**src/rtl/fetch_unit_pkg.sv**
```systemverilog
// Shared types for the instruction fetch stage: FSM states,
// pending control-transfer record and the PC/nPC advance rule.
package fetch_unit_pkg;

    localparam logic [31:0] INST_BYTES = 32'd4;

    typedef enum logic [2:0] {
        S_IDLE,
        S_FETCH,
        S_WAIT_MEM,
        S_ISSUE,
        S_WAIT_ACK,
        S_ADVANCE
    } fetch_state_t;

    typedef struct packed {
        logic        taken;
        logic        annul;
        logic [31:0] target;
    } ctrl_xfer_t;

    // Returns {pc, npc} after retiring the current instruction.
    function automatic logic [63:0] next_pair(
        input logic [31:0] npc,
        input logic        xfer_vld,
        input ctrl_xfer_t  xfer
    );
        logic [31:0] p;
        logic [31:0] n;
        p = npc;
        n = npc + INST_BYTES;
        if (xfer_vld) begin
            case ({xfer.taken, xfer.annul})
                2'b10: begin
                    p = npc;
                    n = xfer.target;
                end
                2'b11: begin
                    p = xfer.target;
                    n = xfer.target + INST_BYTES;
                end
                2'b01: begin
                    p = npc + INST_BYTES;
                    n = npc + (INST_BYTES << 1);
                end
                default: begin
                    p = npc;
                    n = npc + INST_BYTES;
                end
            endcase
        end
        return {p, n};
    endfunction

endpackage

```
**src/rtl/fetch_unit_pc_seq.sv**
```systemverilog
// PC/nPC pair plus the pending control-transfer register; the pair
// moves only on the advance strobe.
module fetch_pc_seq
    import fetch_unit_pkg::*;
#(
    parameter logic [31:0] RESET_PC = 32'h0000_0000
) (
    input  logic        clk,
    input  logic        rst,
    input  logic        advance,
    input  logic        ctrl_valid,
    input  logic        ctrl_taken,
    input  logic        ctrl_annul,
    input  logic [31:0] ctrl_target,
    output logic [31:0] pc,
    output logic [31:0] pc_next
);

    logic        pend_vld_q;
    logic        pend_vld_d;
    ctrl_xfer_t  pend_q;
    ctrl_xfer_t  pend_d;
    ctrl_xfer_t  xfer_in;
    ctrl_xfer_t  xfer_use;
    logic        use_vld;
    logic [31:0] pc_q;
    logic [31:0] pc_d;
    logic [31:0] npc_q;
    logic [31:0] npc_d;

    always_comb begin
        xfer_in.taken  = ctrl_taken;
        xfer_in.annul  = ctrl_annul;
        xfer_in.target = ctrl_target & ~32'h0000_0003;
        // A report arriving in the advance cycle itself wins.
        use_vld    = ctrl_valid | pend_vld_q;
        xfer_use   = ctrl_valid ? xfer_in : pend_q;
        pend_vld_d = pend_vld_q;
        pend_d     = pend_q;
        pc_d       = pc_q;
        npc_d      = npc_q;
        if (advance) begin
            {pc_d, npc_d} = next_pair(npc_q, use_vld, xfer_use);
            pend_vld_d    = 1'b0;
            pend_d        = '0;
        end else if (ctrl_valid) begin
            pend_vld_d = 1'b1;
            pend_d     = xfer_in;
        end
    end

    always_ff @(posedge clk) begin
        if (rst) begin
            pc_q       <= RESET_PC;
            npc_q      <= RESET_PC + INST_BYTES;
            pend_vld_q <= 1'b0;
            pend_q     <= '0;
        end else begin
            pc_q       <= pc_d;
            npc_q      <= npc_d;
            pend_vld_q <= pend_vld_d;
            pend_q     <= pend_d;
        end
    end

    assign pc      = pc_q;
    assign pc_next = pc_d;

endmodule

```
**src/rtl/fetch_unit.sv**
```systemverilog
// Instruction fetch stage: memory read, decoder handshake and the
// control FSM; PC bookkeeping lives in fetch_pc_seq.
module fetch_unit
    import fetch_unit_pkg::*;
#(
    parameter logic [31:0] RESET_PC = 32'h0000_0000
) (
    input  logic        clk,
    input  logic        rst,
    input  logic        enable,
    output logic        imem_req,
    output logic [31:0] imem_addr,
    input  logic        imem_rvalid,
    input  logic [31:0] imem_rdata,
    output logic        dec_req,
    output logic [31:0] dec_inst,
    input  logic        dec_ack,
    input  logic        ctrl_valid,
    input  logic        ctrl_taken,
    input  logic        ctrl_annul,
    input  logic [31:0] ctrl_target,
    output logic [31:0] pc
);

    fetch_state_t state_q;
    fetch_state_t state_d;
    logic         imem_req_q;
    logic         imem_req_d;
    logic         dec_req_q;
    logic         dec_req_d;
    logic [31:0]  imem_addr_q;
    logic [31:0]  imem_addr_d;
    logic [31:0]  dec_inst_q;
    logic [31:0]  dec_inst_d;
    logic [31:0]  pc_next;
    logic         advance;

    fetch_pc_seq #(
        .RESET_PC (RESET_PC)
    ) u_pc_seq (
        .clk         (clk),
        .rst         (rst),
        .advance     (advance),
        .ctrl_valid  (ctrl_valid),
        .ctrl_taken  (ctrl_taken),
        .ctrl_annul  (ctrl_annul),
        .ctrl_target (ctrl_target),
        .pc          (pc),
        .pc_next     (pc_next)
    );

    always_comb begin
        state_d    = state_q;
        advance    = 1'b0;
        dec_inst_d = dec_inst_q;
        unique case (state_q)
            S_IDLE: begin
                if (enable) state_d = S_FETCH;
            end
            S_FETCH: begin
                state_d = S_WAIT_MEM;
            end
            S_WAIT_MEM: begin
                if (imem_rvalid) begin
                    dec_inst_d = imem_rdata;
                    state_d    = S_ISSUE;
                end
            end
            S_ISSUE: begin
                state_d = S_WAIT_ACK;
            end
            S_WAIT_ACK: begin
                if (dec_ack) state_d = S_ADVANCE;
            end
            S_ADVANCE: begin
                advance = 1'b1;
                state_d = enable ? S_FETCH : S_IDLE;
            end
            default: begin
                state_d = S_IDLE;
            end
        endcase
        // Strobes are registered off the next state so they line up
        // exactly with FETCH and ISSUE.
        imem_req_d  = (state_d == S_FETCH);
        dec_req_d   = (state_d == S_ISSUE);
        imem_addr_d = imem_req_d ? pc_next : imem_addr_q;
    end

    always_ff @(posedge clk) begin
        if (rst) begin
            state_q     <= S_IDLE;
            imem_req_q  <= 1'b0;
            dec_req_q   <= 1'b0;
            imem_addr_q <= '0;
            dec_inst_q  <= '0;
        end else begin
            state_q     <= state_d;
            imem_req_q  <= imem_req_d;
            dec_req_q   <= dec_req_d;
            imem_addr_q <= imem_addr_d;
            dec_inst_q  <= dec_inst_d;
        end
    end

    assign imem_req  = imem_req_q;
    assign imem_addr = imem_addr_q;
    assign dec_req   = dec_req_q;
    assign dec_inst  = dec_inst_q;

endmodule

```
**config.mk**
```make
export PLATFORM = asap7
export DESIGN_NAME = fetch_unit
export DESIGN_NICKNAME = d
export VERILOG_FILES = /design/src/rtl/fetch_unit_pkg.sv /design/src/rtl/fetch_unit_pc_seq.sv /design/src/rtl/fetch_unit.sv
export SDC_FILE = /design/constraint.sdc
export NUM_CORES = 1
export LEC_CHECK = 0
export BUFFER_PORTS_ARGS = -buffer_cell BUFx2_ASAP7_75t_R
export CAP_MARGIN = 20
export CORE_UTILIZATION = 24
export CORNER = TC
export DETAILED_ROUTE_END_ITERATION = 8
export GPL_TIMING_DRIVEN = 0
export SLEW_MARGIN = 0
export SYNTH_ARGS = -nofsm -noshare
export SYNTH_HDL_FRONTEND = slang
export SYNTH_SLANG_ARGS = --single-unit
```
**constraint.sdc**
```tcl
# times in ps, capacitances in fF
create_clock -name clk -period 424 [get_ports clk]
set_input_delay 84.8 -clock clk [delete_from_list [all_inputs] [get_ports clk]]
set_output_delay 84.8 -clock clk [all_outputs]
set_load 3 [all_outputs]
```
# Word-level counts from Yosys, hierarchy flattened
# Index checks and enable logic that the tools add are counted.
dict set report classes {
  n_reduce_logical 3
  add_sub_neg 3
  bitwise 1
  n_eq_ne 10
  n_mux 12
}
# op n
set ops {}
lappend ops {{$mux W32} 3}
lappend ops {{$pmux W32 S3} 1}
lappend ops {{$add A32 B3 Y32 const B} 2}
lappend ops {{$pmux W32 S2} 1}
lappend ops {{$mux W34} 1}
lappend ops {{$add A32 B4 Y32 const B} 1}
lappend ops {{$pmux W3 S6} 1}
lappend ops {{$eq A3 B2 Y1 const B} 3}
lappend ops {{$mux W3} 3}
lappend ops {{$eq A3 B1 Y1 const B} 2}
lappend ops {{$eq A3 B3 Y1 const B} 2}
lappend ops {{$eq A2 B2 Y1 const B} 2}
lappend ops {{$logic_not A3 Y1} 1}
lappend ops {{$eq A2 B1 Y1 const B} 1}
lappend ops {{$mux W1} 2}
lappend ops {{$reduce_and A2 Y1} 1}
lappend ops {{$reduce_or A2 Y1} 1}
lappend ops {{$or A1 B1 Y1} 1}
dict set report word_totals {
  regBits 168
  input_bits 72
}

# Logic depth before layout (Yosys ltp)
# Gate-level depths: netlist of the first run.
dict set report depth {
  word_depth 5
  mapped_depth 10
  ltp_nobuf 7
}

# Hierarchy
# From an unflattened synthesis of the first run, not the netlist that was laid out.
dict set report unflattened {
  cells_unflattened 1262
  area_unflattened_um2 153.250
}
# module cells_per_inst area_each_um2 instances
set modules_own_cells {}
lappend modules_own_cells {fetch_pc_seq 954 112.281 1}
lappend modules_own_cells {fetch_unit 308 40.970 1}

# Worst setup path after synthesis of the first run
# Ideal clock, no wire load.
dict set report synth_timing {
  path_kind {input-to-reg}
  start {in ctrl_valid}
  end {reg u_pc_seq.npc_q[31]}
  slack_ps 40.0
  path_stages 9
  setup_ps 17.4
  arrival_ps 366.6
  cell_sequence {BUFx3 > BUFx4f > NOR2x1 > AO21x1 > AND4x1 > AND5x1 > AND5x1 > AO21x1 > OA21x2}
}
dict set report synth_between {
  elab_chain_cells 4
}
# element line
set synth_rtl {}
lappend synth_rtl {{start, declared} fetch_unit.sv:18} ;# input logic ctrl_valid,
lappend synth_rtl {{$mux W34} fetch_unit_pc_seq.sv:37} ;# xfer_use = ctrl_valid ? xfer_in : pend_q;
lappend synth_rtl {{$add A32 B3 Y32, or another cell as far along} fetch_unit_pkg.sv:40} ;# n = xfer.target + INST_BYTES;
lappend synth_rtl {{$pmux W32 S3} fetch_unit_pkg.sv:33} ;# case ({xfer.taken, xfer.annul})
lappend synth_rtl {{$mux W32 *} fetch_unit_pkg.sv:32} ;# if (xfer_vld) begin
lappend synth_rtl {{end signal, assigned} fetch_unit_pc_seq.sv:55} ;# npc_q <= RESET_PC + INST_BYTES;
lappend synth_rtl {{end signal, assigned} fetch_unit_pc_seq.sv:60} ;# npc_q <= npc_d;
lappend synth_rtl {{end, declared} fetch_unit_pc_seq.sv:28} ;# logic [31:0] npc_q;
# Mark *: on every way between the ends. The rest lies on a longest branch, timed or not.
# A chain may end at the register's enable or synchronous reset.

# Worst setup path in the final report of the first run
dict set report layout_timing {
  start {reg u_pc_seq.npc_q[18]}
  end {reg imem_addr_q[31] (netlist: imem_addr[31])}
}
dict set report layout_between {
  elab_chain_cells 4
}
# element line
set layout_rtl {}
lappend layout_rtl {{$add A32 B3 Y32} fetch_unit_pkg.sv:43} ;# p = npc + INST_BYTES;
lappend layout_rtl {{$pmux W32 S2} fetch_unit_pkg.sv:33}
lappend layout_rtl {{$mux W32} fetch_unit_pkg.sv:32}
lappend layout_rtl {{$mux W32} fetch_unit_pc_seq.sv:42} ;# if (advance) begin
lappend layout_rtl {{end signal, assigned} fetch_unit.sv:101} ;# imem_addr_q <= imem_addr_d;
lappend layout_rtl {{end, declared} fetch_unit.sv:31} ;# logic [31:0] imem_addr_q;
# No other way between the ends.

==> out/summary.txt, run 1 <==
Status -> completed
Data arrival, critical path -> 479 ps
Worst setup SP type -> flip-flop
Post-synthesis async set-or-reset flop share -> 0%
Via density -> 8.13
Hold path endpoint -> dec_inst[26]$_SDFFE_PP0P_
Setup Viol. Count Final -> 0
Slew Viols, Final -> 0
Cts-stage hold buffer count -> 0
Hold wc startpoint -> imem_rdata[26]
Cell row count -> 91
Area post-placement -> 166 um2
Post-Route WL -> 5.15 mm
Cells after synthesis -> 1232
R2R Path Start -> u_pc_seq.npc_q[18]$_SDFFE_PP0P_
Share of post-route cells with drive strength above 1 -> 37.2%
CP required -> 499 ps
Initial Utilization -> 24.4%
Dpl hpwl -> 3.94 mm
Mapped Nets -> 1304
Grt ovf -> 0
Warnings from Yosys -> 1
Die height -> 26.9 um
Crit share post-route -> 95.3%
Overall Power -> 0.00136 W
CTS tree -> built
Routed wire per std cell -> 3.19 um
Seq cells post-synth -> 168
Worst hold stages -> 2
Placed cells -> 1581
R2R setup slack -> 20 ps
Worst-Margin Slew -> 125 ps
Mapped cell area -> 149 um2
Cell taking the most area after synthesis -> DFFHQNx1
Top Ports -> 170
Fin. Hold Viols -> 0
Die ar. -> 723 um2
Area growth syn-to-layout -> 17.5%
R2r endpoint -> imem_addr[31]$_SDFFE_PP0P_
VDD IR max -> 3.93 mV
Total Nets Final -> 1490
Mean Syn Cell Area -> 0.121 um2
CTS clk-pin slew, worst paths -> 16 ps
H-tree depth -> 4
Sequential area share after synthesis -> 33.0%
Synth unique cells -> 40
Detail Route Antenna Nets -> 0
Minimum clock period -> 404 ps
DRT Pass-1 Iters -> 4
Vias in the first global route -> 11289
Pre-CTS WS -> -34.4 ps
GR Util All Layers -> 8.34%
Drc violations -> 0
Max Cap Viol -> 0
Top cells by area, synth -> DFFHQNx1, NAND2x1, AO21x1
Worst Reg-to-Reg Cells -> 7
Vias -> 13112
Resized Gates After CTS -> 0
Port Buf Inserts -> 167
Layout fillers -> 2703
Maximum clock rate -> 2.47 GHz
# Post-CTS Setup Buffers -> 0
Clk Tree Root Cell -> BUFx8
RSZ-0062 raised after global routing -> false
Final setup margin -> 19.8 ps
Placer Congestion -> 0.627
Worst setup EP type -> flip-flop
Setup TNS -> 0 ps
Die W -> 26.9 um
Primary FF master, synth -> DFFHQNx1
CTS max path bufs -> 2
WS Path Type -> flip-flop to flip-flop
Share of the synthesized area in the top cell type -> 33.0%
Crit path max fanout -> 6
Pwr per Cell Area -> 7810 nW/um2
First-pass GRT wire length -> 7.25 mm
Ant. Diodes -> 0
Most frequent cell after synthesis -> DFFHQNx1
Post-synth top cells -> DFFHQNx1, INVx1, NAND2x1
TritonCTS Buffers -> 17
Clock skew -> 9.30 ps
Worst skew pair latency -> 86 ps
Leak Pwr -> 165 nW
Worst hold path class -> input pin to flip-flop
Finished Cell Area -> 175 um2
Largest net degree at the start of global routing -> 17
Finished Layout Cells -> 1613
Core ar. -> 610 um2
Initial DRC count -> 319
CTS Sinks -> 168
Slew HR -> 60.8%
-- kinds of logic (layout without fill, tap and decap cells) --
logic type             Yosys count  in the layout  synth area share (%)
flip-flops                     168            168                  33.0
AND/OR/NAND/NOR                412            412                  25.2
XOR/XNOR                        31             31                  3.34
buffers and inverters          244            443                  9.31
AO/OA/AOI/OAI                  377            377                  29.2
-- where the power goes --
group / internal [W] / switching (W)
registers: 0.000507 / 0.0000132
logic: 0.0000993 / 0.000141
clock network: 0.000375 / 0.000230
total: 0.000981 / 0.000384
-- flip-flops by register name, summed over array words and instances, names as in the netlist --
| name | flops |
|---|---|
| dec_req | 1 |
| u_pc_seq.pend_vld_q | 1 |
| u_pc_seq.pend_q | 34 |
| u_pc_seq.pc | 32 |
| imem_req | 1 |
| u_pc_seq.npc_q | 32 |
| dec_inst | 32 |
| imem_addr | 32 |
| state_q | 3 |
-- critical path, cell delays in order (launching register included) --
cell      delay [ps]
DFFHQNx1          74
OR4x1             62
OR4x1             52
OR4x1             56
OR2x2             34
AND4x1            24
OR5x1             50
OA211x2           38
-- placed cells by master, fill, tap and decap left out, drive strengths merged, types with 16 or more instances in the layout --
cell    count
AND2       38
AND3       50
AND4       16
AO21       95
AO221      27
AO32       28
AOI21      31
BUF       288
DFFHQN    168
INV       153
NAND2     102
NOR2       80
OA21       63
OA211      64
OAI21      26
OR2        24
OR3        56
OR4        33
XNOR2      22
-- through the flow --
stage | hold WS [ps] | utilization [%]
finish | 31.6 | 28.6
global route | 29.9 | 28.6
CTS | 28.1 | 28.6
detailed placement | 59.5 | 27.2
global placement | 61.0 | 27.2
floorplan | 52.3 | -
-- routing by layer --
metal / part of all wire [%] / GRT usage, % / vias up / wire length, um
M4: 15 / 4.39 / 196 / 774
M1: - / - / 4674 / -
M2: 38 / 19.5 / 7010 / 1970
M3: 42 / 14.6 / 1226 / 2180
M5: 4.2 / 2.77 / 6 / 217
M6: 0.019 / 0 / 0 / 1
M7: 0 / 0 / - / 0
-- worst max path at each step --
stage                                          startpoint                               to  slack, ps
after global routing       u_pc_seq.npc_q[7]$_SDFFE_PP0P_       imem_addr[23]$_SDFFE_PP0P_         11
after global placement                         ctrl_valid       imem_addr[12]$_SDFFE_PP0P_        -32
after floorplan                                ctrl_valid  u_pc_seq.npc_q[31]$_SDFFE_PP0P_         40
after detailed placement                       ctrl_valid       imem_addr[12]$_SDFFE_PP0P_        -34
final                     u_pc_seq.npc_q[18]$_SDFFE_PP0P_       imem_addr[31]$_SDFFE_PP0P_         20
after CTS                  u_pc_seq.npc_q[7]$_SDFFE_PP0P_       imem_addr[23]$_SDFFE_PP0P_         28
-- area by class of cell --
type	count	area, um2	share of cell area (%)
inverters	146	6.39	3.66
multi-input cells	820	85.8	49.1
clock inverters	9	1.47	0.843
repair buffers	167	12.2	6.97
well taps	182	5.31	3.04
flip-flops and latches	168	49.0	28.0
plain buffers	98	7.45	4.26
clock buffers	23	7.10	4.06
Note: power is estimated with default switching activity, not from simulation.
==> inputs of run 2 (changes only) <==
Settings changed: CORE_MARGIN set to 1, CORE_UTILIZATION 24 to 40.
==> out/summary.txt, run 2 (synthesis results as in run 1) <==
Status -> completed
Post-Route WL -> 4.72 mm
DRT Pass-1 Iters -> 4
Resized Gates After CTS -> 0
Critical path endpoint -> imem_addr[23]$_SDFFE_PP0P_
TritonCTS Buffers -> 17
Crit share post-route -> 95.6%
Initial Utilization -> 40.3%
Routed wire per std cell -> 3.00 um
Pwr per Cell Area -> 6950 nW/um2
Via density -> 8.20
Hold wc startpoint -> imem_rdata[23]
CP required -> 499 ps
CTS Sinks -> 168
Clk Tree Root Cell -> BUFx4
H-tree depth -> 4
Die W -> 21.3 um
VDD IR max -> 2.84 mV
GR Util All Layers -> 12.3%
Crit path max fanout -> 10
Minimum clock period -> 405 ps
Vias -> 12898
Dpl hpwl -> 3.58 mm
Setup Viol. Count Final -> 0
Largest Register -> u_pc_seq.pend_q
Area post-placement -> 165 um2
Clock skew -> 10.7 ps
R2R Path Start -> u_pc_seq.npc_q[7]$_SDFFE_PP0P_
Vias in the first global route -> 11204
Pre-CTS WS -> -28.7 ps
Slew HR -> 60.7%
CTS tree -> built
Top Ports -> 170
R2R setup slack -> 19 ps
Area growth syn-to-layout -> 15.1%
Most common cell after layout, fill and taps aside -> BUFx2
CTS max path bufs -> 2
Cell row count -> 71
Core ar. -> 369 um2
Max reg flops -> 34
Total Nets Final -> 1490
Max Cap Viol -> 0
Worst hold path class -> input pin to flip-flop
Port Buf Inserts -> 167
Worst-Margin Slew -> 126 ps
R2r endpoint -> imem_addr[23]$_SDFFE_PP0P_
Drc violations -> 0
CTS clk-pin slew, worst paths -> 19 ps
Final core area utilization -> 46.4%
# Post-CTS Setup Buffers -> 0
DR WL M3 -> 2.07 mm
Share of post-route cells with drive strength above 1 -> 37.2%
WL M2 -> 1.85 mm
Highest-count cells in the layout ignoring fill and taps -> BUFx2, DFFHQNx1, INVx1, NAND2x1, AO21x1
Data arrival, critical path -> 480 ps
Slew Viols, Final -> 0
Initial DRC count -> 363
Setup TNS -> 0 ps
Routed length on M4 -> 658 um
Worst setup EP type -> flip-flop
Placer Congestion -> 0.645
First-pass GRT wire length -> 6.74 mm
RSZ-0062 raised after global routing -> false
Launch point of the worst path -> u_pc_seq.npc_q[7]$_SDFFE_PP0P_
Largest net degree at the start of global routing -> 17
Finished Cell Area -> 171 um2
Final setup margin -> 18.7 ps
Cts-stage hold buffer count -> 0
Ant. Diodes -> 0
Detail Route Antenna Nets -> 0
Worst Reg-to-Reg Cells -> 8
Fin. Hold Viols -> 0
Leak Pwr -> 160 nW
Grt ovf -> 0
Die height -> 21.3 um
Worst skew pair latency -> 93 ps
Die ar. -> 453 um2
Maximum clock rate -> 2.47 GHz
WS Path Type -> flip-flop to flip-flop
Worst setup SP type -> flip-flop
-- run 2: power by group --
| group | internal, W | total [W] | switching, W |
|---|---|---|---|
| logic | 0.0000993 | 0.000238 | 0.000139 |
| registers | 0.000503 | 0.000516 | 0.0000131 |
| clock network | 0.000225 | 0.000435 | 0.000210 |
| total | 0.000827 | 0.00119 | 0.000362 |
-- run 2: cell type report --
| class | instances | area [um2] |
|---|---|---|
| Multi-Input combinational cell | 820 | 85.8 |
| Timing Repair Buffer | 167 | 12.2 |
| Clock inverter | 10 | 1.82 |
| Tap cell | 142 | 4.14 |
| Fill cell | 1989 | 197 |
| Inverter | 146 | 6.39 |
| Buffer | 98 | 7.45 |
| Clock buffer | 22 | 4.27 |
| Sequential cell | 168 | 49.0 |
-- run 2: worst max-delay path, cell delays in order (launching register included) --
cell      delay [ps]
DFFHQNx1          75
OR5x1             69
OR3x1             46
BUFx3             35
OR4x1             45
AO32x1            39
OA211x2           36
AO21x1            30
OAI21x1           15
-- run 2: how the worst min path moves through the flow --
stage	endpoint	slack, ps	depth (start not counted)
floorplan	u_pc_seq.pc[15]$_SDFF_PP0_	52	1
global placement	u_pc_seq.pc[15]$_SDFF_PP0_	58	1
detailed placement	u_pc_seq.pc[15]$_SDFF_PP0_	58	1
CTS	dec_inst[24]$_SDFFE_PP0P_	21	2
global route	dec_inst[23]$_SDFFE_PP0P_	18	2
finish	dec_inst[23]$_SDFFE_PP0P_	24	2
-- run 2: layer usage --
metal / global-route usage (%) / vias up / share of wire, %
M3: 22.6 / 1104 / 44
M2: 29.7 / 6965 / 39
M4: 4.57 / 151 / 14
M7: 0 / - / 0
M1: - / 4674 / -
M5: 3.18 / 4 / 3.1
M6: 0 / 0 / 0
-- run 2: metrics by stage --
| step | hold WS (ps) | power, W | std cells |
|---|---|---|---|
| after global routing | 18.2 | 0.00121 | 1573 |
| after CTS | 21.0 | 0.00119 | 1573 |
| final | 24.1 | 0.00119 | 1573 |
| after floorplan | 52.3 | 0.000707 | 1232 |
| after global placement | 57.8 | 0.000770 | 1541 |
| after detailed placement | 58.5 | 0.000770 | 1541 |
==> inputs of run 3 (changes only) <==
Settings changed: PLACE_DENSITY set to 0.65, SLEW_MARGIN 0 to unset.
==> out/summary.txt, run 3 (synthesis results as in run 1) <==
Status -> completed
Grt ovf -> 0
First-pass GRT wire length -> 6.73 mm
Vias -> 13015
Dpl hpwl -> 3.52 mm
Initial DRC count -> 384
Leak Pwr -> 160 nW
Ant. Diodes -> 0
Worst Reg-to-Reg Cells -> 8
Die ar. -> 453 um2
Detail Route Antenna Nets -> 0
Setup Viol. Count Final -> 0
CTS max path bufs -> 2
Placed cells -> 1541
Maximum clock rate -> 2.43 GHz
WS Path Type -> flip-flop to flip-flop
Largest Register -> u_pc_seq.pend_q
Clock skew -> 6.65 ps
Crit share post-route -> 96.9%
Hold WS -> 26.4 ps
Drc violations -> 0
Slew HR -> 59.2%
# Post-CTS Setup Buffers -> 0
Area growth syn-to-layout -> 15.1%
Initial Utilization -> 40.3%
Crit path max fanout -> 10
Highest-count cells in the layout ignoring fill and taps -> BUFx2, DFFHQNx1, INVx1, NAND2x1, AO21x1
Routed wire per std cell -> 2.96 um
Slew Viols, Final -> 0
Fin. Hold Viols -> 0
VDD IR max -> 2.83 mV
Data arrival, critical path -> 482 ps
Port Buf Inserts -> 167
CTS tree -> built
Worst setup EP type -> flip-flop
DRT Pass-1 Iters -> 4
Max Cap Viol -> 0
Core ar. -> 369 um2
Worst skew pair latency -> 89 ps
GR Util All Layers -> 12.1%
Placer Congestion -> 0.677
Worst-Margin Slew -> 131 ps
Minimum clock period -> 411 ps
Layout fillers -> 1998
Top Ports -> 170
Vias in the first global route -> 11195
Overall Power -> 0.00117 W
H-tree depth -> 4
Worst hold stages -> 2
Area post-placement -> 165 um2
Clk Tree Root Cell -> BUFx4
Resized Gates After CTS -> 0
Worst hold path class -> input pin to flip-flop
CTS clk-pin slew, worst paths -> 20 ps
CP required -> 495 ps
Most common cell after layout, fill and taps aside -> BUFx2
Post-Route WL -> 4.66 mm
Die height -> 21.3 um
RSZ-0062 raised after global routing -> false
Die W -> 21.3 um
Pwr per Cell Area -> 6870 nW/um2
Worst setup SP type -> flip-flop
Finished Layout Cells -> 1573
Cts-stage hold buffer count -> 0
CTS Sinks -> 168
Via density -> 8.27
Largest net degree at the start of global routing -> 17
Cell row count -> 71
Max reg flops -> 34
TritonCTS Buffers -> 17
Share of post-route cells with drive strength above 1 -> 37.2%
Total Nets Final -> 1490
Finished Cell Area -> 171 um2
[run 3: cell types whose count changed in the layout (fill, tap and decap cells not counted)]
cell          change
CKINVDCx5p33      -1
BUFx24            -1
INVx5             +2
INVx3             +3
BUFx4f            -1
INVx8             -1
BUFx2             -2
CKINVDCx6p67      +2
INVx6             -3
BUFx10            +2
[run 3: through the flow]
| step | util, % | setup TNS, ps | setup WS [ps] |
|---|---|---|---|
| floorplan | - | 0 | 40.0 |
| finish | 46.4 | 0 | 13.0 |
| detailed placement | 44.8 | -370 | -28.6 |
| global route | 46.4 | 0 | 5.55 |
| global placement | 44.8 | -344 | -27.4 |
| CTS | 46.4 | 0 | 19.3 |
[run 3: power by group]
| part | internal (W) | switching, W |
|---|---|---|
| registers | 0.000503 | 0.0000130 |
| clock network | 0.000213 | 0.000207 |
| logic | 0.0000993 | 0.000138 |
[run 3: worst paths after layout]
| path | from | endpoint | slack (ps) |
|---|---|---|---|
| setup / recovery | u_pc_seq.npc_q[7]$_SDFFE_PP0P_ | imem_addr[23]$_SDFFE_PP0P_ | 13 |
| hold / removal | imem_rdata[23] | dec_inst[23]$_SDFFE_PP0P_ | 26 |
| setup reg to reg | u_pc_seq.npc_q[7]$_SDFFE_PP0P_ | imem_addr[23]$_SDFFE_PP0P_ | 13 |
| hold reg to reg | u_pc_seq.pc[15]$_SDFF_PP0_ | u_pc_seq.pc[15]$_SDFF_PP0_ | 60 |
[run 3: area by class of cell]
class / count / area, um2 / area share (%)
clock inverters: 12 / 2.13 / 1.24
flip-flops and latches: 168 / 49.0 / 28.6
clock buffers: 20 / 3.98 / 2.33
well taps: 142 / 4.14 / 2.42
multi-input cells: 820 / 85.8 / 50.2
repair buffers: 167 / 12.2 / 7.12
plain buffers: 98 / 7.45 / 4.36
inverters: 146 / 6.39 / 3.73
[run 3: metal layers]
layer  part of all wire (%)  vias up  track usage (%)  wire (um)
M7                    0.064        -           0.0868          3
M6                     0.26        2                0         12
M5                      3.5       10             3.48        165
M4                       15      175             4.74        691
M3                       44     1204             22.0       2040
M2                       38     6950             29.3       1750
M1                        -     4674                -          -
[run 3: worst max-delay path, cell delays in order (launching register included)]
cell and delay [ps]:
DFFHQNx1 76, OR5x1 69, OR3x1 45, BUFx3 35
OR4x1 46, AO32x1 39, OA211x2 36, AO21x1 31
OAI21x1 16
